### src/rtl/spi_receiver_if.sv
// Word output channel of the SPI receiver: one assembled word at a time,
// its index within the current frame, and a valid/ready handshake.
interface spi_receiver_if #(
   parameter int DATA_WIDTH  = 8,
   parameter int INDEX_WIDTH = 11
);
   logic [DATA_WIDTH-1:0]  data_out;
   logic                   data_valid;
   logic                   data_ready;
   logic [INDEX_WIDTH-1:0] word_index;

   // Receiver side: produces words, consumes ready
   modport master (
      output data_out,
      output data_valid,
      output word_index,
      input  data_ready
   );

   // Consumer side (frame buffer writer)
   modport slave (
      input  data_out,
      input  data_valid,
      input  word_index,
      output data_ready
   );
endinterface

### src/rtl/spi_receiver.sv
// SPI slave receiver, mode 0, LSB first. The external SCLK/MOSI/CS_n pins are
// oversampled on the system clock through 2-FF synchronizers; SCLK and CS_n get
// a third stage for edge detection. Completed words are offered on a
// valid/ready channel; frame start/end, overrun and truncated-word events are
// reported as single-cycle pulses. DATA_WIDTH must be at least 2.
module spi_receiver #(
   parameter int DATA_WIDTH  = 8,
   parameter int INDEX_WIDTH = 11
) (
   input  logic               i_clock,
   input  logic               i_reset,
   input  logic               i_spi_clock,
   input  logic               i_spi_mosi,
   input  logic               i_spi_cs_n,
   spi_receiver_if.master     o_word_if,
   output logic               o_frame_start,
   output logic               o_frame_end,
   output logic               o_overrun,
   output logic               o_frame_error
);

   localparam int BIT_CNT_WIDTH = (DATA_WIDTH > 1) ? $clog2(DATA_WIDTH) : 1;
   localparam logic [BIT_CNT_WIDTH-1:0] LAST_BIT  = BIT_CNT_WIDTH'(DATA_WIDTH - 1);
   localparam logic [BIT_CNT_WIDTH-1:0] BIT_ZERO  = {BIT_CNT_WIDTH{1'b0}};
   localparam logic [BIT_CNT_WIDTH-1:0] BIT_ONE   = {{(BIT_CNT_WIDTH-1){1'b0}}, 1'b1};
   localparam logic [INDEX_WIDTH-1:0]   INDEX_MAX = {INDEX_WIDTH{1'b1}};
   localparam logic [INDEX_WIDTH-1:0]   INDEX_ONE = {{(INDEX_WIDTH-1){1'b0}}, 1'b1};

   // Synchronizer stages (s3 only where an edge is needed)
   logic r_sclk_s1, r_sclk_s2, r_sclk_s3;
   logic r_mosi_s1, r_mosi_s2;
   logic r_cs_s1,   r_cs_s2,   r_cs_s3;

   // Word assembly and frame bookkeeping
   logic [BIT_CNT_WIDTH-1:0] r_bit_count;
   logic [DATA_WIDTH-1:0]    r_shift;
   logic [INDEX_WIDTH-1:0]   r_word_count;

   // Registered outputs
   logic [DATA_WIDTH-1:0]    r_data_out;
   logic                     r_data_valid;
   logic [INDEX_WIDTH-1:0]   r_word_index;
   logic                     r_frame_start;
   logic                     r_frame_end;
   logic                     r_overrun;
   logic                     r_frame_error;

   logic                     w_sclk_rise;
   logic                     w_cs_fall;
   logic                     w_cs_rise;
   logic                     w_cs_event;
   logic                     w_sample;
   logic                     w_word_done;
   logic                     w_slot_free;
   logic [DATA_WIDTH-1:0]    w_assembled;
   logic [INDEX_WIDTH-1:0]   w_count_next;

   assign w_sclk_rise  = r_sclk_s2 & ~r_sclk_s3;
   assign w_cs_fall    = ~r_cs_s2 & r_cs_s3;
   assign w_cs_rise    = r_cs_s2 & ~r_cs_s3;
   assign w_cs_event   = w_cs_fall | w_cs_rise;
   // A CS transition in the same cycle as an SCLK rise suppresses that sample.
   assign w_sample     = w_sclk_rise & ~r_cs_s2 & ~w_cs_event;
   assign w_word_done  = w_sample & (r_bit_count == LAST_BIT);
   // New bit enters at the MSB; after DATA_WIDTH shifts the first bit sits at [0].
   assign w_assembled  = {r_mosi_s2, r_shift[DATA_WIDTH-1:1]};
   // Slot is free if empty, or if the held word is being accepted this cycle.
   assign w_slot_free  = ~r_data_valid | o_word_if.data_ready;
   assign w_count_next = (r_word_count == INDEX_MAX) ? r_word_count
                                                     : r_word_count + INDEX_ONE;

   // Bring the asynchronous SPI pins into the clock domain
   always_ff @(posedge i_clock) begin
      if (i_reset) begin
         r_sclk_s1 <= 1'b0;
         r_sclk_s2 <= 1'b0;
         r_sclk_s3 <= 1'b0;
         r_mosi_s1 <= 1'b0;
         r_mosi_s2 <= 1'b0;
         r_cs_s1   <= 1'b1;
         r_cs_s2   <= 1'b1;
         r_cs_s3   <= 1'b1;
      end else begin
         r_sclk_s1 <= i_spi_clock;
         r_sclk_s2 <= r_sclk_s1;
         r_sclk_s3 <= r_sclk_s2;
         r_mosi_s1 <= i_spi_mosi;
         r_mosi_s2 <= r_mosi_s1;
         r_cs_s1   <= i_spi_cs_n;
         r_cs_s2   <= r_cs_s1;
         r_cs_s3   <= r_cs_s2;
      end
   end

   // Bit shifting, frame word counting and frame boundary pulses
   always_ff @(posedge i_clock) begin
      if (i_reset) begin
         r_bit_count   <= BIT_ZERO;
         r_shift       <= {DATA_WIDTH{1'b0}};
         r_word_count  <= {INDEX_WIDTH{1'b0}};
         r_frame_start <= 1'b0;
         r_frame_end   <= 1'b0;
         r_frame_error <= 1'b0;
      end else begin
         r_frame_start <= 1'b0;
         r_frame_end   <= 1'b0;
         r_frame_error <= 1'b0;
         if (w_cs_fall) begin
            r_frame_start <= 1'b1;
            r_word_count  <= {INDEX_WIDTH{1'b0}};
            r_bit_count   <= BIT_ZERO;
            r_shift       <= {DATA_WIDTH{1'b0}};
         end else if (w_cs_rise) begin
            // Releasing CS with bits in flight truncates the word
            r_frame_end   <= 1'b1;
            r_frame_error <= (r_bit_count != BIT_ZERO);
            r_bit_count   <= BIT_ZERO;
            r_shift       <= {DATA_WIDTH{1'b0}};
         end else if (w_sample) begin
            r_shift <= w_assembled;
            if (w_word_done) begin
               r_bit_count  <= BIT_ZERO;
               r_word_count <= w_count_next;
            end else begin
               r_bit_count <= r_bit_count + BIT_ONE;
            end
         end else begin
            r_bit_count <= r_bit_count;
         end
      end
   end

   // Output slot: load completed words, run the handshake, flag overruns
   always_ff @(posedge i_clock) begin
      if (i_reset) begin
         r_data_out   <= {DATA_WIDTH{1'b0}};
         r_data_valid <= 1'b0;
         r_word_index <= {INDEX_WIDTH{1'b0}};
         r_overrun    <= 1'b0;
      end else begin
         r_overrun <= 1'b0;
         if (w_word_done) begin
            if (w_slot_free) begin
               r_data_out   <= w_assembled;
               r_data_valid <= 1'b1;
               r_word_index <= r_word_count;
            end else begin
               // Held word is not yet consumed: the new one is dropped
               r_overrun <= 1'b1;
            end
         end else if (r_data_valid && o_word_if.data_ready) begin
            r_data_valid <= 1'b0;
         end else begin
            r_data_valid <= r_data_valid;
         end
      end
   end

   assign o_word_if.data_out   = r_data_out;
   assign o_word_if.data_valid = r_data_valid;
   assign o_word_if.word_index = r_word_index;
   assign o_frame_start        = r_frame_start;
   assign o_frame_end          = r_frame_end;
   assign o_overrun            = r_overrun;
   assign o_frame_error        = r_frame_error;

endmodule
### src/flat_wrapper.sv
// flat-port wrapper written by rule: the top's interface ports become plain ports
module spi_receiver_flat 
#(
   parameter int DATA_WIDTH  = 8,
   parameter int INDEX_WIDTH = 11
)
  (i_clock, i_reset, i_spi_clock, i_spi_mosi, i_spi_cs_n, o_frame_start, o_frame_end, o_overrun, o_frame_error, o_word_if_data_out, o_word_if_data_valid, o_word_if_word_index, o_word_if_data_ready);
  spi_receiver_if #(.DATA_WIDTH(DATA_WIDTH), .INDEX_WIDTH(INDEX_WIDTH)) o_word_if_i ();
  input  logic i_clock;
  input  logic i_reset;
  input  logic i_spi_clock;
  input  logic i_spi_mosi;
  input  logic i_spi_cs_n;
  output logic o_frame_start;
  output logic o_frame_end;
  output logic o_overrun;
  output logic o_frame_error;
  output wire logic [$bits(o_word_if_i.data_out)-1:0] o_word_if_data_out;
  output wire logic [$bits(o_word_if_i.data_valid)-1:0] o_word_if_data_valid;
  output wire logic [$bits(o_word_if_i.word_index)-1:0] o_word_if_word_index;
  input wire logic [$bits(o_word_if_i.data_ready)-1:0] o_word_if_data_ready;
  assign o_word_if_data_out = o_word_if_i.data_out;
  assign o_word_if_data_valid = o_word_if_i.data_valid;
  assign o_word_if_word_index = o_word_if_i.word_index;
  assign o_word_if_i.data_ready = o_word_if_data_ready;
  spi_receiver #(.DATA_WIDTH(DATA_WIDTH), .INDEX_WIDTH(INDEX_WIDTH)) u_core (.i_clock(i_clock), .i_reset(i_reset), .i_spi_clock(i_spi_clock), .i_spi_mosi(i_spi_mosi), .i_spi_cs_n(i_spi_cs_n), .o_word_if(o_word_if_i), .o_frame_start(o_frame_start), .o_frame_end(o_frame_end), .o_overrun(o_overrun), .o_frame_error(o_frame_error));
endmodule
### config.mk
export PLATFORM = ihp-sg13g2
export DESIGN_NAME = spi_receiver_flat
export DESIGN_NICKNAME = d
export VERILOG_FILES = /design/src/rtl/spi_receiver_if.sv /design/src/rtl/spi_receiver.sv /design/src/flat_wrapper.sv
export SDC_FILE = /design/constraint.sdc
export NUM_CORES = 1
export LEC_CHECK = 0
export ABC_AREA = 1
export BUFFER_PORTS_ARGS = -buffer_cell sg13g2_buf_2
export CORE_MARGIN = 20
export CORE_UTILIZATION = 45
export CTS_CLUSTER_DIAMETER = 40
export DETAILED_ROUTE_END_ITERATION = 6
export PLACE_DENSITY = 0.63
export SLEW_MARGIN = 20
export SYNTH_ARGS = -nofsm -noshare
export SYNTH_HDL_FRONTEND = slang
export SYNTH_SLANG_ARGS = --single-unit
### constraint.sdc
create_clock -name i_clock -period 1.5 [get_ports i_clock]
set_clock_uncertainty 0.1 [all_clocks]
set_input_delay 0.15 -clock i_clock [delete_from_list [all_inputs] [get_ports i_clock]]
set_output_delay 0.15 -clock i_clock [all_outputs]
set_load 0.05 [all_outputs]
### ihp-sg13g2_excerpts/config.mk
# Some lines of ihp-sg13g2/config.mk
# The design's config.mk overrides what is set with ?=.
export DONT_USE_CELLS += \
sg13g2_lgcp_1 \
sg13g2_sighold \
sg13g2_slgcp_1 \
sg13g2_dfrbp_2
export IO_PLACER_V ?= Metal2
export IO_PLACER_H ?= Metal3
export MIN_ROUTING_LAYER    ?= Metal2
export MAX_ROUTING_LAYER    ?= Metal5
### ihp-sg13g2_excerpts/tech.lef
# Some lines of ihp-sg13g2/lef/sg13g2_tech.lef
LAYER Metal1
  TYPE ROUTING ;
  DIRECTION HORIZONTAL ;
  PITCH 0.42 ;
  WIDTH 0.16 ;
END Metal1
LAYER Metal2
  TYPE ROUTING ;
  DIRECTION VERTICAL ;
  PITCH 0.48 ;
  WIDTH 0.20 ;
END Metal2
LAYER Metal3
  TYPE ROUTING ;
  DIRECTION HORIZONTAL ;
  PITCH 0.42 ;
  WIDTH 0.20 ;
END Metal3
LAYER Metal4
  TYPE ROUTING ;
  DIRECTION VERTICAL ;
  PITCH 0.48 ;
  WIDTH 0.20 ;
END Metal4
LAYER Metal5
  TYPE ROUTING ;
  DIRECTION HORIZONTAL ;
  PITCH 0.42 ;
  WIDTH 0.20 ;
END Metal5
# Some lines of ihp-sg13g2/lef/sg13g2_stdcell.lef
SITE CoreSite
  CLASS CORE ;
  SIZE 0.48 BY 3.78 ;
END CoreSite
### ihp-sg13g2_excerpts/setRC.tcl
# Some lines of ihp-sg13g2/setRC.tcl
# Resistance in kohm and capacitance in pF, per um of wire. Final timing uses extracted values instead.
set_layer_rc -layer Metal2 -resistance 2.53519E-03 -capacitance 1.69121E-04
set_layer_rc -layer Metal3 -resistance 1.54329E-03 -capacitance 1.82832E-04
set_layer_rc -layer Metal4 -resistance 6.31424E-04 -capacitance 1.66454E-04
set_layer_rc -layer Metal5 -resistance 6.84051E-04 -capacitance 8.57431E-05
set_wire_rc -signal -resistance 2.07259E-03 -capacitance 1.73072E-04
set_wire_rc -clock -resistance 2.48603E-03 -capacitance 1.44812E-04
### ihp-sg13g2_excerpts/cells.lib
/* An excerpt, not the whole library; the values are those that the flow read. Cells: for some kinds
   of gate, the type with the most total area after synthesis of run 1. It also covers part of the
   worst setup path after synthesis of run 1. Delay tables are given for some arcs of that path, cut
   to the rows and columns near its slews and loads. The other tables are samples, cut to their
   first index points. Everything else is left out. */
/* ihp-sg13g2/lib/sg13g2_stdcell_typ_1p20V_25C.lib */
library (sg13g2_stdcell_typ_1p20V_25C) {
  delay_model : table_lookup;
  capacitive_load_unit (1,pf);
  leakage_power_unit : "1pW";
  time_unit : "1ns";
  voltage_unit : "1V";
  nom_temperature : 25;
  nom_voltage : 1.2;
  operating_conditions (sg13g2_stdcell_typ_1p20V_25C) {
    process : 1;
    temperature : 25;
    voltage : 1.2;
  }
  lu_table_template (TIMING_DELAY_7x7ds1) {
    variable_1 : input_net_transition;
    variable_2 : total_output_net_capacitance;
  }
  power_lut_template (passive_POWER_7x1ds1) {
    variable_1 : input_transition_time;
  }
  cell (sg13g2_a21oi_1) {
    area : 9.072;
    cell_leakage_power : 114.477;
    pin (Y) {
      direction : "output";
      function : "!((A1*A2)+B1)";
      timing () {
        related_pin : "A1";
        timing_sense : negative_unate;
        timing_type : combinational;
        cell_rise (TIMING_DELAY_7x7ds1) {
          index_1 ("0.0186, 0.0966, 0.174");
          index_2 ("0.001, 0.0234");
          values ( \
            "0.0469102, 0.178703", \
            "0.0726478, 0.211162", \
            "0.0867366, 0.238452" \
          );
        }
      }
    }
    pin (A1) {
      direction : "input";
      capacitance : 0.00301392;
    }
    pin (A2) {
      direction : "input";
      capacitance : 0.00304949;
    }
    pin (B1) {
      direction : "input";
      capacitance : 0.00287829;
    }
  }
  cell (sg13g2_buf_4) {
    area : 14.5152;
    pin (X) {
      direction : "output";
      function : "A";
      timing () {
        related_pin : "A";
        timing_sense : positive_unate;
        timing_type : combinational;
        cell_fall (TIMING_DELAY_7x7ds1) {
          index_1 ("0.0186, 0.0966");
          index_2 ("0.001, 0.0936, 0.156");
          values ( \
            "0.0624446, 0.126646, 0.162059", \
            "0.0998451, 0.165055, 0.200625" \
          );
        }
      }
    }
    pin (A) {
      direction : "input";
      capacitance : 0.00370215;
    }
  }
  cell (sg13g2_dfrbpq_1) {
    area : 48.9888;
    cell_leakage_power : 510.516;
    pin (Q) {
      direction : "output";
      function : "IQ";
      timing () {
        related_pin : "CLK";
        timing_sense : non_unate;
        timing_type : rising_edge;
        cell_rise (TIMING_DELAY_7x7ds1) {
          index_1 ("0.0186, 0.0966, 0.174");
          index_2 ("0.001, 0.0234, 0.039, 0.0648");
          values ( \
            "0.156312, 0.221556, 0.264872, 0.336742", \
            "0.193883, 0.259702, 0.303134, 0.374646", \
            "0.219552, 0.28525, 0.328671, 0.400172" \
          );
        }
      }
    }
    pin (CLK) {
      direction : "input";
      capacitance : 0.00276968;
      internal_power () {
        rise_power (passive_POWER_7x1ds1) {
          index_1 ("0.0186, 0.0966, 0.174");
          values ( \
            "0.0110468, 0.0106605, 0.0106869" \
          );
        }
      }
    }
    pin (D) {
      direction : "input";
      capacitance : 0.00141962;
    }
    pin (RESET_B) {
      direction : "input";
      capacitance : 0.00508666;
    }
    ff (IQ,IQN) {
      clear : "RESET_B'";
      clocked_on : "CLK";
      next_state : "D";
    }
  }
  cell (sg13g2_nand2_2) {
    area : 10.8864;
    pin (Y) {
      direction : "output";
      function : "!(A*B)";
      timing () {
        related_pin : "A";
        timing_sense : negative_unate;
        timing_type : combinational;
        cell_fall (TIMING_DELAY_7x7ds1) {
          index_1 ("0.0966, 0.174");
          index_2 ("0.001, 0.0468");
          values ( \
            "0.0486642, 0.169885", \
            "0.0604594, 0.205843" \
          );
        }
      }
    }
    pin (A) {
      direction : "input";
      capacitance : 0.00559162;
    }
    pin (B) {
      direction : "input";
      capacitance : 0.00571313;
    }
  }
  cell (sg13g2_nand3_1) {
    area : 9.072;
    pin (Y) {
      direction : "output";
      function : "!(A*B*C)";
      timing () {
        related_pin : "A";
        timing_sense : negative_unate;
        timing_type : combinational;
        cell_fall (TIMING_DELAY_7x7ds1) {
          index_1 ("0.0966, 0.174");
          index_2 ("0.001, 0.0234");
          values ( \
            "0.0694206, 0.217081", \
            "0.0856332, 0.252329" \
          );
        }
      }
    }
    pin (A) {
      direction : "input";
      capacitance : 0.00287977;
    }
    pin (B) {
      direction : "input";
      capacitance : 0.00300949;
    }
    pin (C) {
      direction : "input";
      capacitance : 0.00297917;
    }
  }
  cell (sg13g2_nand4_1) {
    area : 10.8864;
    pin (Y) {
      direction : "output";
      function : "!(A*B*C*D)";
      timing () {
        related_pin : "A";
        timing_sense : negative_unate;
        timing_type : combinational;
        cell_fall (TIMING_DELAY_7x7ds1) {
          index_1 ("0.0186, 0.0966");
          index_2 ("0.001, 0.0234, 0.039");
          values ( \
            "0.0571422, 0.23621, 0.358715", \
            "0.0832838, 0.269501, 0.392465" \
          );
        }
      }
    }
    pin (A) {
      direction : "input";
      capacitance : 0.00287103;
    }
    pin (B) {
      direction : "input";
      capacitance : 0.00301034;
    }
    pin (C) {
      direction : "input";
      capacitance : 0.00302907;
    }
    pin (D) {
      direction : "input";
      capacitance : 0.00299934;
    }
  }
  cell (sg13g2_nor3_2) {
    area : 16.3296;
    pin (Y) {
      direction : "output";
      function : "!(A+B+C)";
      timing () {
        related_pin : "C";
        timing_sense : negative_unate;
        timing_type : combinational;
        cell_rise (TIMING_DELAY_7x7ds1) {
          index_1 ("0.0186, 0.0966, 0.174, 0.3294");
          index_2 ("0.001, 0.0468");
          values ( \
            "0.0462979, 0.253526", \
            "0.0695274, 0.282839", \
            "0.0837911, 0.313448", \
            "0.103388, 0.372808" \
          );
        }
      }
    }
    pin (A) {
      direction : "input";
      capacitance : 0.00575969;
    }
    pin (B) {
      direction : "input";
      capacitance : 0.0057518;
    }
    pin (C) {
      direction : "input";
      capacitance : 0.00557185;
    }
  }
  cell (sg13g2_o21ai_1) {
    area : 9.072;
    cell_leakage_power : 126.64;
    pin (Y) {
      direction : "output";
      function : "!((A1+A2)*B1)";
    }
    pin (A1) {
      direction : "input";
      capacitance : 0.00337155;
    }
    pin (A2) {
      direction : "input";
      capacitance : 0.0033406;
    }
    pin (B1) {
      direction : "input";
      capacitance : 0.00320963;
    }
  }
}
Use of the excerpt's cells after synthesis of run 1
{"cell_type": "dfrbpq_1", "count": 53, "total_area_um2": 2596.4}
{"cell_type": "a21oi_1", "count": 38, "total_area_um2": 344.7}
{"cell_type": "o21ai_1", "count": 26, "total_area_um2": 235.9}
{"cell_type": "nand3_1", "count": 10, "total_area_um2": 90.7}
{"cell_type": "nor3_2", "count": 2, "total_area_um2": 32.7}
{"cell_type": "buf_4", "count": 2, "total_area_um2": 29.0}
{"cell_type": "nand2_2", "count": 2, "total_area_um2": 21.8}
{"cell_type": "nand4_1", "count": 1, "total_area_um2": 10.9}
{"cell_type": "other types (15)", "count": 103, "total_area_um2": 792.9}
{"cell_type": "total", "count": 237, "total_area_um2": 4155.0}

Worst setup path after synthesis of run 1, arc by arc
No wires, ideal clock.
{"block": "synth_launch", "path_kind": "reg-to-reg", "launch_clk_at_ns": 0.0000}
{"cell_type": "dfrbpq_1", "arc": "CLK->Q", "edges": "rise->rise", "input_transition_ns": 0.0000, "load_pF": 0.0237, "arc_delay_ns": 0.2134}
{"cell_type": "nand2_2", "arc": "A->Y", "edges": "rise->fall", "input_transition_ns": 0.1045, "load_pF": 0.0082, "arc_delay_ns": 0.0694}
{"cell_type": "nor3_2", "arc": "C->Y", "edges": "fall->rise", "input_transition_ns": 0.0516, "load_pF": 0.0088, "arc_delay_ns": 0.0916}
{"cell_type": "nand4_1", "arc": "A->Y", "edges": "rise->fall", "input_transition_ns": 0.0950, "load_pF": 0.0133, "arc_delay_ns": 0.1850}
{"cell_type": "nor3_2", "arc": "C->Y", "edges": "fall->rise", "input_transition_ns": 0.1845, "load_pF": 0.0084, "arc_delay_ns": 0.1229}
{"cell_type": "nand3_1", "arc": "A->Y", "edges": "rise->fall", "input_transition_ns": 0.1123, "load_pF": 0.0036, "arc_delay_ns": 0.0899}
{"cell_type": "buf_4", "arc": "A->X", "edges": "fall->fall", "input_transition_ns": 0.0698, "load_pF": 0.0284, "arc_delay_ns": 0.1062}
{"cell_type": "nand2_2", "arc": "A->Y", "edges": "fall->rise", "input_transition_ns": 0.0378, "load_pF": 0.0293, "arc_delay_ns": 0.0696}
{"cell_type": "nand2_1", "arc": "A->Y", "edges": "rise->fall", "input_transition_ns": 0.0738, "load_pF": 0.0030, "arc_delay_ns": 0.0560}
{"cell_type": "a21oi_1", "arc": "A1->Y", "edges": "fall->rise", "input_transition_ns": 0.0403, "load_pF": 0.0014, "arc_delay_ns": 0.0565}
{"block": "synth_capture", "arrival_ns": 1.0607, "required_time_ns": 1.2729, "setup_slack_ns": 0.2122}

==> results.py, run 1 <==
metrics = {
    "status": {
        "status": "finished, final reports clean",
    },
    "synth": {
        "ys_warn_count": 1,
        "synth.distinct_cells": 23,
        "yosys.area.top_type": "dfrbpq_1",
        "synth-seq-area-share": 0.625,
        "netlist_area_sq_mm": 0.00415,
        "synth_top_area_frac": 0.625,
        "synth-seq-cells": 53,
        "syn_inst": 237,
        "synth_area_leaders": "dfrbpq_1, a21oi_1, o21ai_1",
        "avgSynthCellArea_sq_um": 17.5,
    },
    "detailed_routing": {
        "routed-wl-metal4_microns": 57,
        "drc": 0,
        "wire_per_inst_microns": 18.2,
        "routed_wirelength_mm": 6.32,
        "drt-initial-drc-count": 73,
        "metal3RoutedLength_mm": 2.89,
        "detail-route-antenna-nets": 0,
        "metal2Wirelength_mm": 3.37,
        "drtPass1Iterations": 4,
        "vias": 1698,
        "viasPerCell": 4.88,
    },
    "floorplan": {
        "ios": 30,
        "core_area_sq_mm": 0.00867,
        "start_util": 0.479,
        "die_h_microns": 136,
        "num_rows": 24,
        "tap_cells": 0,
        "die_x_microns": 136,
        "die-area_sq_mm": 0.0185,
    },
    "finish": {
        "drive_gt1_frac": 0.152,
        "fillCellCount": 495,
        "syn_to_final_growth_pct": 23.5,
        "design_area_sq_mm": 0.00513,
        "nNetsFinal": 353,
        "antenna_cells": 0,
    },
    "power": {
        "p_per_area_mw_per_mm2": 484,
        "power.leakage_nw": 236,
        "vdd_drop_max_mv": 4.78,
    },
    "clock_tree": {
        "path_clk_slew_ns": 0.05,
        "clock_latency_ns": 0.23,
        "ctsLongestPathBuffers": 2,
        "htreeDepth": 3,
        "cts.sink_count": 53,
        "ctsRootBufferMaster": "buf_4",
        "cts_tree": "built",
        "numCtsBuffers": 9,
    },
    "sta": {
        "finalSetupTns_ns": 0,
        "hold_viol_final": 0,
        "drv_fanout": 0,
        "fmax_ghz": 0.713,
        "fin_crit_ns": 1.40,
        "relSlewSlack": 0.925,
        "worstMarginPinSlew_ns": 0.189,
        "min_period_over_period": 0.935,
        "slew_violations": 0,
        "finalSetupViolCount": 0,
    },
    "global_route": {
        "grt_pass1_vias": 1726,
        "grt_max_degree": 9,
        "grt_pass1_wl_mm": 10.2,
        "globalRouteTotalUtil": 0.0502,
        "antenna_found_initial": 0,
        "grt_remaining_overflow": 0,
    },
    "setup_path": {
        "arrival_ns": 1.40,
        "cp-start-kind": "flip-flop",
        "cp.required_ns": 1.50,
        "end_kind": "flip-flop",
        "crit_type": "reg2reg",
        "cp_max_fo": 4,
    },
    "worst_hold_path": {
        "hold_class": "in2reg",
    },
    "placed_design": {
        "placed_cell_area_sq_mm": 0.00487,
        "port_buffers": 29,
        "dp_hpwl_mm": 4.89,
        "gp_congestion": 0.473,
    },
    "flow_run": {
        "max_cap_violations": 0,
    },
}
area by class of cell:
cell class / count / area, sq um / area share
multi-input combinational: 136 / 1250 / 0.244
clock buffer: 9 / 131 / 0.0255
clock inverter: 3 / 16.3 / 0.00318
timing repair buffer: 57 / 537 / 0.105
inverter: 37 / 212 / 0.0414
sequential: 53 / 2600 / 0.507
tie: 53 / 385 / 0.0750
flip-flops by register name (all words and copies together) (netlist names):
| signal | flops |
|---|---|
| u_core.r_sclk_s1 | 1 |
| u_core.o_word_if.data_valid | 1 |
| u_core.o_frame_error | 1 |
| u_core.o_overrun | 1 |
| u_core.r_bit_count | 3 |
| u_core.r_mosi_s2 | 1 |
| u_core.r_sclk_s3 | 1 |
| u_core.o_word_if.data_out | 8 |
| u_core.r_mosi_s1 | 1 |
| u_core.r_shift | 7 |
| u_core.r_word_count | 11 |
| u_core.o_frame_start | 1 |
| u_core.r_sclk_s2 | 1 |
| u_core.r_cs_s1 | 1 |
| u_core.r_cs_s3 | 1 |
| u_core.o_frame_end | 1 |
| u_core.r_cs_s2 | 1 |
| u_core.o_word_if.word_index | 11 |
per-stage QoR:
| step | setup slack [ns] | util | instances | total power, mW | hold slack [ns] |
|---|---|---|---|---|---|
| finish | 0.0979 | 0.592 | 348 | 2.48 | 0.0936 |
| global route | -0.0183 | 0.592 | 348 | 2.57 | 0.0952 |
| CTS | 0.0553 | 0.586 | 345 | 2.51 | 0.0752 |
| detailed placement | 0.0779 | 0.562 | 329 | 1.99 | 0.159 |
| global placement | 0.0817 | 0.562 | 329 | 1.99 | 0.157 |
| floorplan | 0.212 | - | 289 | 1.97 | 0.140 |
cells in the final DEF, fill, tap and decap left out:
| master | synthesis | routed |
|---|---|---|
| dlygate4sd3_1 | 0 | 4 |
| buf_2 | 3 | 31 |
| and2_1 | 2 | 2 |
| dfrbpq_1 | 53 | 51 |
| buf_4 | 2 | 11 |
| o21ai_1 | 26 | 26 |
| buf_1 | 5 | 19 |
| nand2b_1 | 3 | 3 |
| nor3_2 | 2 | 2 |
| xnor2_1 | 6 | 6 |
| a221oi_1 | 1 | 1 |
| nand3_1 | 10 | 10 |
| inv_1 | 35 | 38 |
| inv_4 | 2 | 2 |
| a21oi_2 | 1 | 1 |
| nor3_1 | 7 | 7 |
| nor4_1 | 1 | 1 |
| dfrbpq_2 | 0 | 2 |
| tiehi | 1 | 53 |
| nand2_2 | 2 | 3 |
| nor2_1 | 12 | 12 |
| nand2_1 | 17 | 16 |
| nand4_1 | 1 | 1 |
| buf_8 | 0 | 1 |
| nor2b_1 | 7 | 7 |
| a21oi_1 | 38 | 38 |
logic make-up (layout without fill, tap and decap cells):
group | after synthesis | after routing | synth area share
buf+inv | 47 | 106 | 0.0734
other cells | 1 | 53 | 0.00175
compound gates | 66 | 66 | 0.147
simple gates | 64 | 64 | 0.132
xor+xnor | 6 | 6 | 0.0210
flops | 53 | 53 | 0.625
per-layer routing:
layer | track usage | vias up | share of wire
Metal2 | 0.125 | 702 | 0.53
Metal4 | 0 | 0 | 0.0090
Metal3 | 0.0813 | 14 | 0.46
Metal1 | - | 982 | -
Metal5 | 0 | - | 0
where the power goes:
part           total, mW  internal (mW)  switching [mW]
Sequential          1.91           1.91         0.00243
Combinational     0.0620         0.0202          0.0418
Clock              0.514          0.227           0.287
path summary, 6_finish.rpt:
check                                                      endpoint                                start  slack, ns  cells past startpoint
worst max register to register  u_core.r_word_count[7]$_SDFFE_PP0P_  u_core.r_word_count[1]$_SDFFE_PP0P_        0.1                      9
worst min-delay path                    u_core.o_overrun$_SDFF_PP0_                 o_word_if_data_ready       0.09                      3
worst min register to register          u_core.r_mosi_s2$_SDFF_PP0_          u_core.r_mosi_s1$_SDFF_PP0_       0.17                      1
worst max-delay path            u_core.r_word_count[7]$_SDFFE_PP0P_  u_core.r_word_count[1]$_SDFFE_PP0P_        0.1                      9
critical path, cell delays in order, from the launching register on:
cell,delay (ns)
dfrbpq_1,0.20
nand2_2,0.07
nor3_2,0.12
nand4_1,0.16
nor3_2,0.16
nand3_1,0.16
nand2_2,0.08
buf_2,0.10
nand2_1,0.05
a21oi_1,0.07
synth_stat cells:
cell type  count
a21oi_1       38
a21oi_2        1
a221oi_1       1
and2_1         2
buf_1          5
buf_2          3
buf_4          2
dfrbpq_1      53
inv_1         35
inv_4          2
nand2_1       17
nand2_2        2
nand2b_1       3
nand3_1       10
nand4_1        1
nor2_1        12
nor2b_1        7
nor3_1         7
nor3_2         2
nor4_1         1
o21ai_1       26
tiehi          1
xnor2_1        6
timing repair:
action / 4_1_cts / 5_1_grt
setup buffers: 0 / 3
endpoints found under the hold margin: 6 / 0
setup endpoints to repair: 0 / 8
hold buffers: 4 / 0
resized for setup: 0 / 5
Power figures use the tool's default switching activity.
==> run 2, diff against run 1 <==
- BUFFER_PORTS_ARGS: -buffer_cell sg13g2_buf_2 -> default
- DONT_BUFFER_PORTS: default -> 1
- HOLD_SLACK_MARGIN: default -> 0.12
- PLACE_DENSITY: 0.63 -> 0.6
==> results.py, run 2 (synthesized netlist as in run 1, its figures left out) <==
metrics = {
    "setup_path": {
        "cp_max_fo": 6,
        "arrival_ns": 1.41,
        "crit_type": "reg2reg",
        "cp.required_ns": 1.50,
        "cp-start-kind": "flip-flop",
        "end_kind": "flip-flop",
        "rr_startpoint": "u_core.r_word_count[0]$_SDFFE_PP0P_",
        "crit_path_start": "u_core.r_word_count[0]$_SDFFE_PP0P_",
    },
    "global_route": {
        "grt_remaining_overflow": 0,
        "grt_pass1_vias": 1660,
        "grt_pass1_wl_mm": 10.2,
        "antenna_found_initial": 0,
        "grt_max_degree": 12,
        "globalRouteTotalUtil": 0.0507,
    },
    "sta": {
        "finalSetupTns_ns": 0,
        "relSlewSlack": 0.903,
        "worstMarginPinSlew_ns": 0.244,
        "rsz0062_at_grt": "no",
        "whs_ns": 0.166,
        "min_period_over_period": 0.938,
        "slew_violations": 0,
        "fin_crit_ns": 1.41,
        "drv_fanout": 0,
        "hold_viol_final": 0,
        "fmax_ghz": 0.711,
        "finalSetupViolCount": 0,
    },
    "status": {
        "status": "finished, final reports clean",
    },
    "power": {
        "p_per_area_mw_per_mm2": 509,
        "seqPwrFrac": 0.765,
        "p_comb_frac": 0.023,
        "power_switching_uw": 344,
        "p_int_mw": 2.15,
        "switching_share": 0.138,
        "vdd_drop_max_mv": 5.89,
        "clkPwrFrac": 0.211,
        "power.leakage_nw": 249,
    },
    "detailed_routing": {
        "wire_per_inst_microns": 19.8,
        "viasPerCell": 5.05,
        "drtPass1Iterations": 4,
        "drt-initial-drc-count": 79,
        "vias": 1625,
        "detail-route-antenna-nets": 0,
        "routed_wirelength_mm": 6.38,
        "drc": 0,
    },
    "finish": {
        "drive_gt1_frac": 0.0870,
        "layout_commonest_cell": "tiehi",
        "fillCellCount": 494,
        "nNetsFinal": 327,
        "final_cell_mix": "tiehi, dfrbpq_1, inv_1, a21oi_1, o21ai_1",
        "design_area_sq_mm": 0.00490,
        "final_cells": 322,
        "antenna_cells": 0,
        "syn_to_final_growth_pct": 18.0,
    },
    "clock_tree": {
        "path_clk_slew_ns": 0.05,
        "ctsLongestPathBuffers": 2,
        "htreeDepth": 3,
        "cts.sink_count": 53,
        "cts_tree": "built",
        "clock_latency_ns": 0.23,
        "numCtsBuffers": 9,
        "ctsRootBufferMaster": "buf_4",
    },
    "floorplan": {
        "die-area_sq_mm": 0.0185,
        "start_util": 0.479,
        "ios": 30,
        "die_x_microns": 136,
        "die_h_microns": 136,
        "num_rows": 24,
        "core_area_sq_mm": 0.00867,
        "tap_cells": 0,
    },
    "placed_design": {
        "placed_cell_area_sq_mm": 0.00462,
        "port_buffers": 0,
        "placed_cells": 300,
        "dp_hpwl_mm": 4.77,
        "gp_congestion": 0.483,
    },
    "flow_run": {
        "max_cap_violations": 0,
    },
    "worst_hold_path": {
        "hold_start": "u_core.r_mosi_s1$_SDFF_PP0_",
        "hold_class": "reg2reg",
    },
}
run 2: changes by cell type in the layout (fill, tap and decap cells not counted), sizes merged:
cell and change:
buf -27, dlygate4sd3 +1
run 2: final cells by class:
| type | count | area, sq um | share of cell area |
|---|---|---|---|
| Clock buffer | 9 | 131 | 0.0266 |
| Clock inverter | 3 | 16.3 | 0.00333 |
| Inverter | 37 | 212 | 0.0433 |
| Multi-Input combinational cell | 136 | 1250 | 0.255 |
| Sequential cell | 53 | 2600 | 0.531 |
| Tie cell | 53 | 385 | 0.0784 |
| Timing Repair Buffer | 31 | 307 | 0.0625 |
run 2: power by group through the flow:
stage	Combinational [mW]	Sequential, mW	Clock (mW)
6_report	0.0582	1.91	0.528
5_1_grt	0.0679	1.91	0.606
3_5_place_dp	0.0451	1.94	0
3_3_place_gp	0.0446	1.94	0
2_1_floorplan	0.0376	1.94	0
4_1_cts	0.0551	1.91	0.554
run 2: what timing repair did:
action                                 4_1_cts  5_1_grt
hold buffers                                 5        0
setup buffers                                0        4
setup endpoints to repair                    0       10
resized for setup                            0        6
endpoints found under the hold margin       20        0
run 2: path summary, 6_finish.rpt:
path | to | slack [ns] | cells past startpoint
hold / removal | u_core.r_mosi_s2$_SDFF_PP0_ | 0.17 | 1
setup reg to reg | u_core.r_word_count[6]$_SDFFE_PP0P_ | 0.09 | 9
hold reg to reg | u_core.r_mosi_s2$_SDFF_PP0_ | 0.17 | 1
setup / recovery | u_core.r_word_count[6]$_SDFFE_PP0P_ | 0.09 | 9
run 2: worst max-delay path, stage by stage, from the launching register on:
cell and delay (ns):
dfrbpq_2 0.24, nand2_2 0.07, nor3_2 0.12, nand4_1 0.17, nor3_2 0.14, nand3_1 0.13
nand2_2 0.07, buf_2 0.10, nand2_1 0.06, a21oi_1 0.08
run 2: layer usage:
metal	up-vias	global-route usage	part of all wire	wire length, microns
Metal1	930	-	-	-
Metal4	0	0.00103	0.015	93
Metal3	18	0.0821	0.46	2940
Metal2	677	0.125	0.52	3340
Metal5	-	0	0	0
run 2: per-stage QoR:
| stage | utilization | setup WS, ns | total power, mW |
|---|---|---|---|
| after floorplan | - | 0.212 | 1.97 |
| after global placement | 0.534 | 0.0448 | 1.98 |
| after detailed placement | 0.534 | 0.0282 | 1.98 |
| after CTS | 0.560 | 0.00338 | 2.52 |
| after global routing | 0.566 | 0.00152 | 2.58 |
| final | 0.566 | 0.0936 | 2.50 |
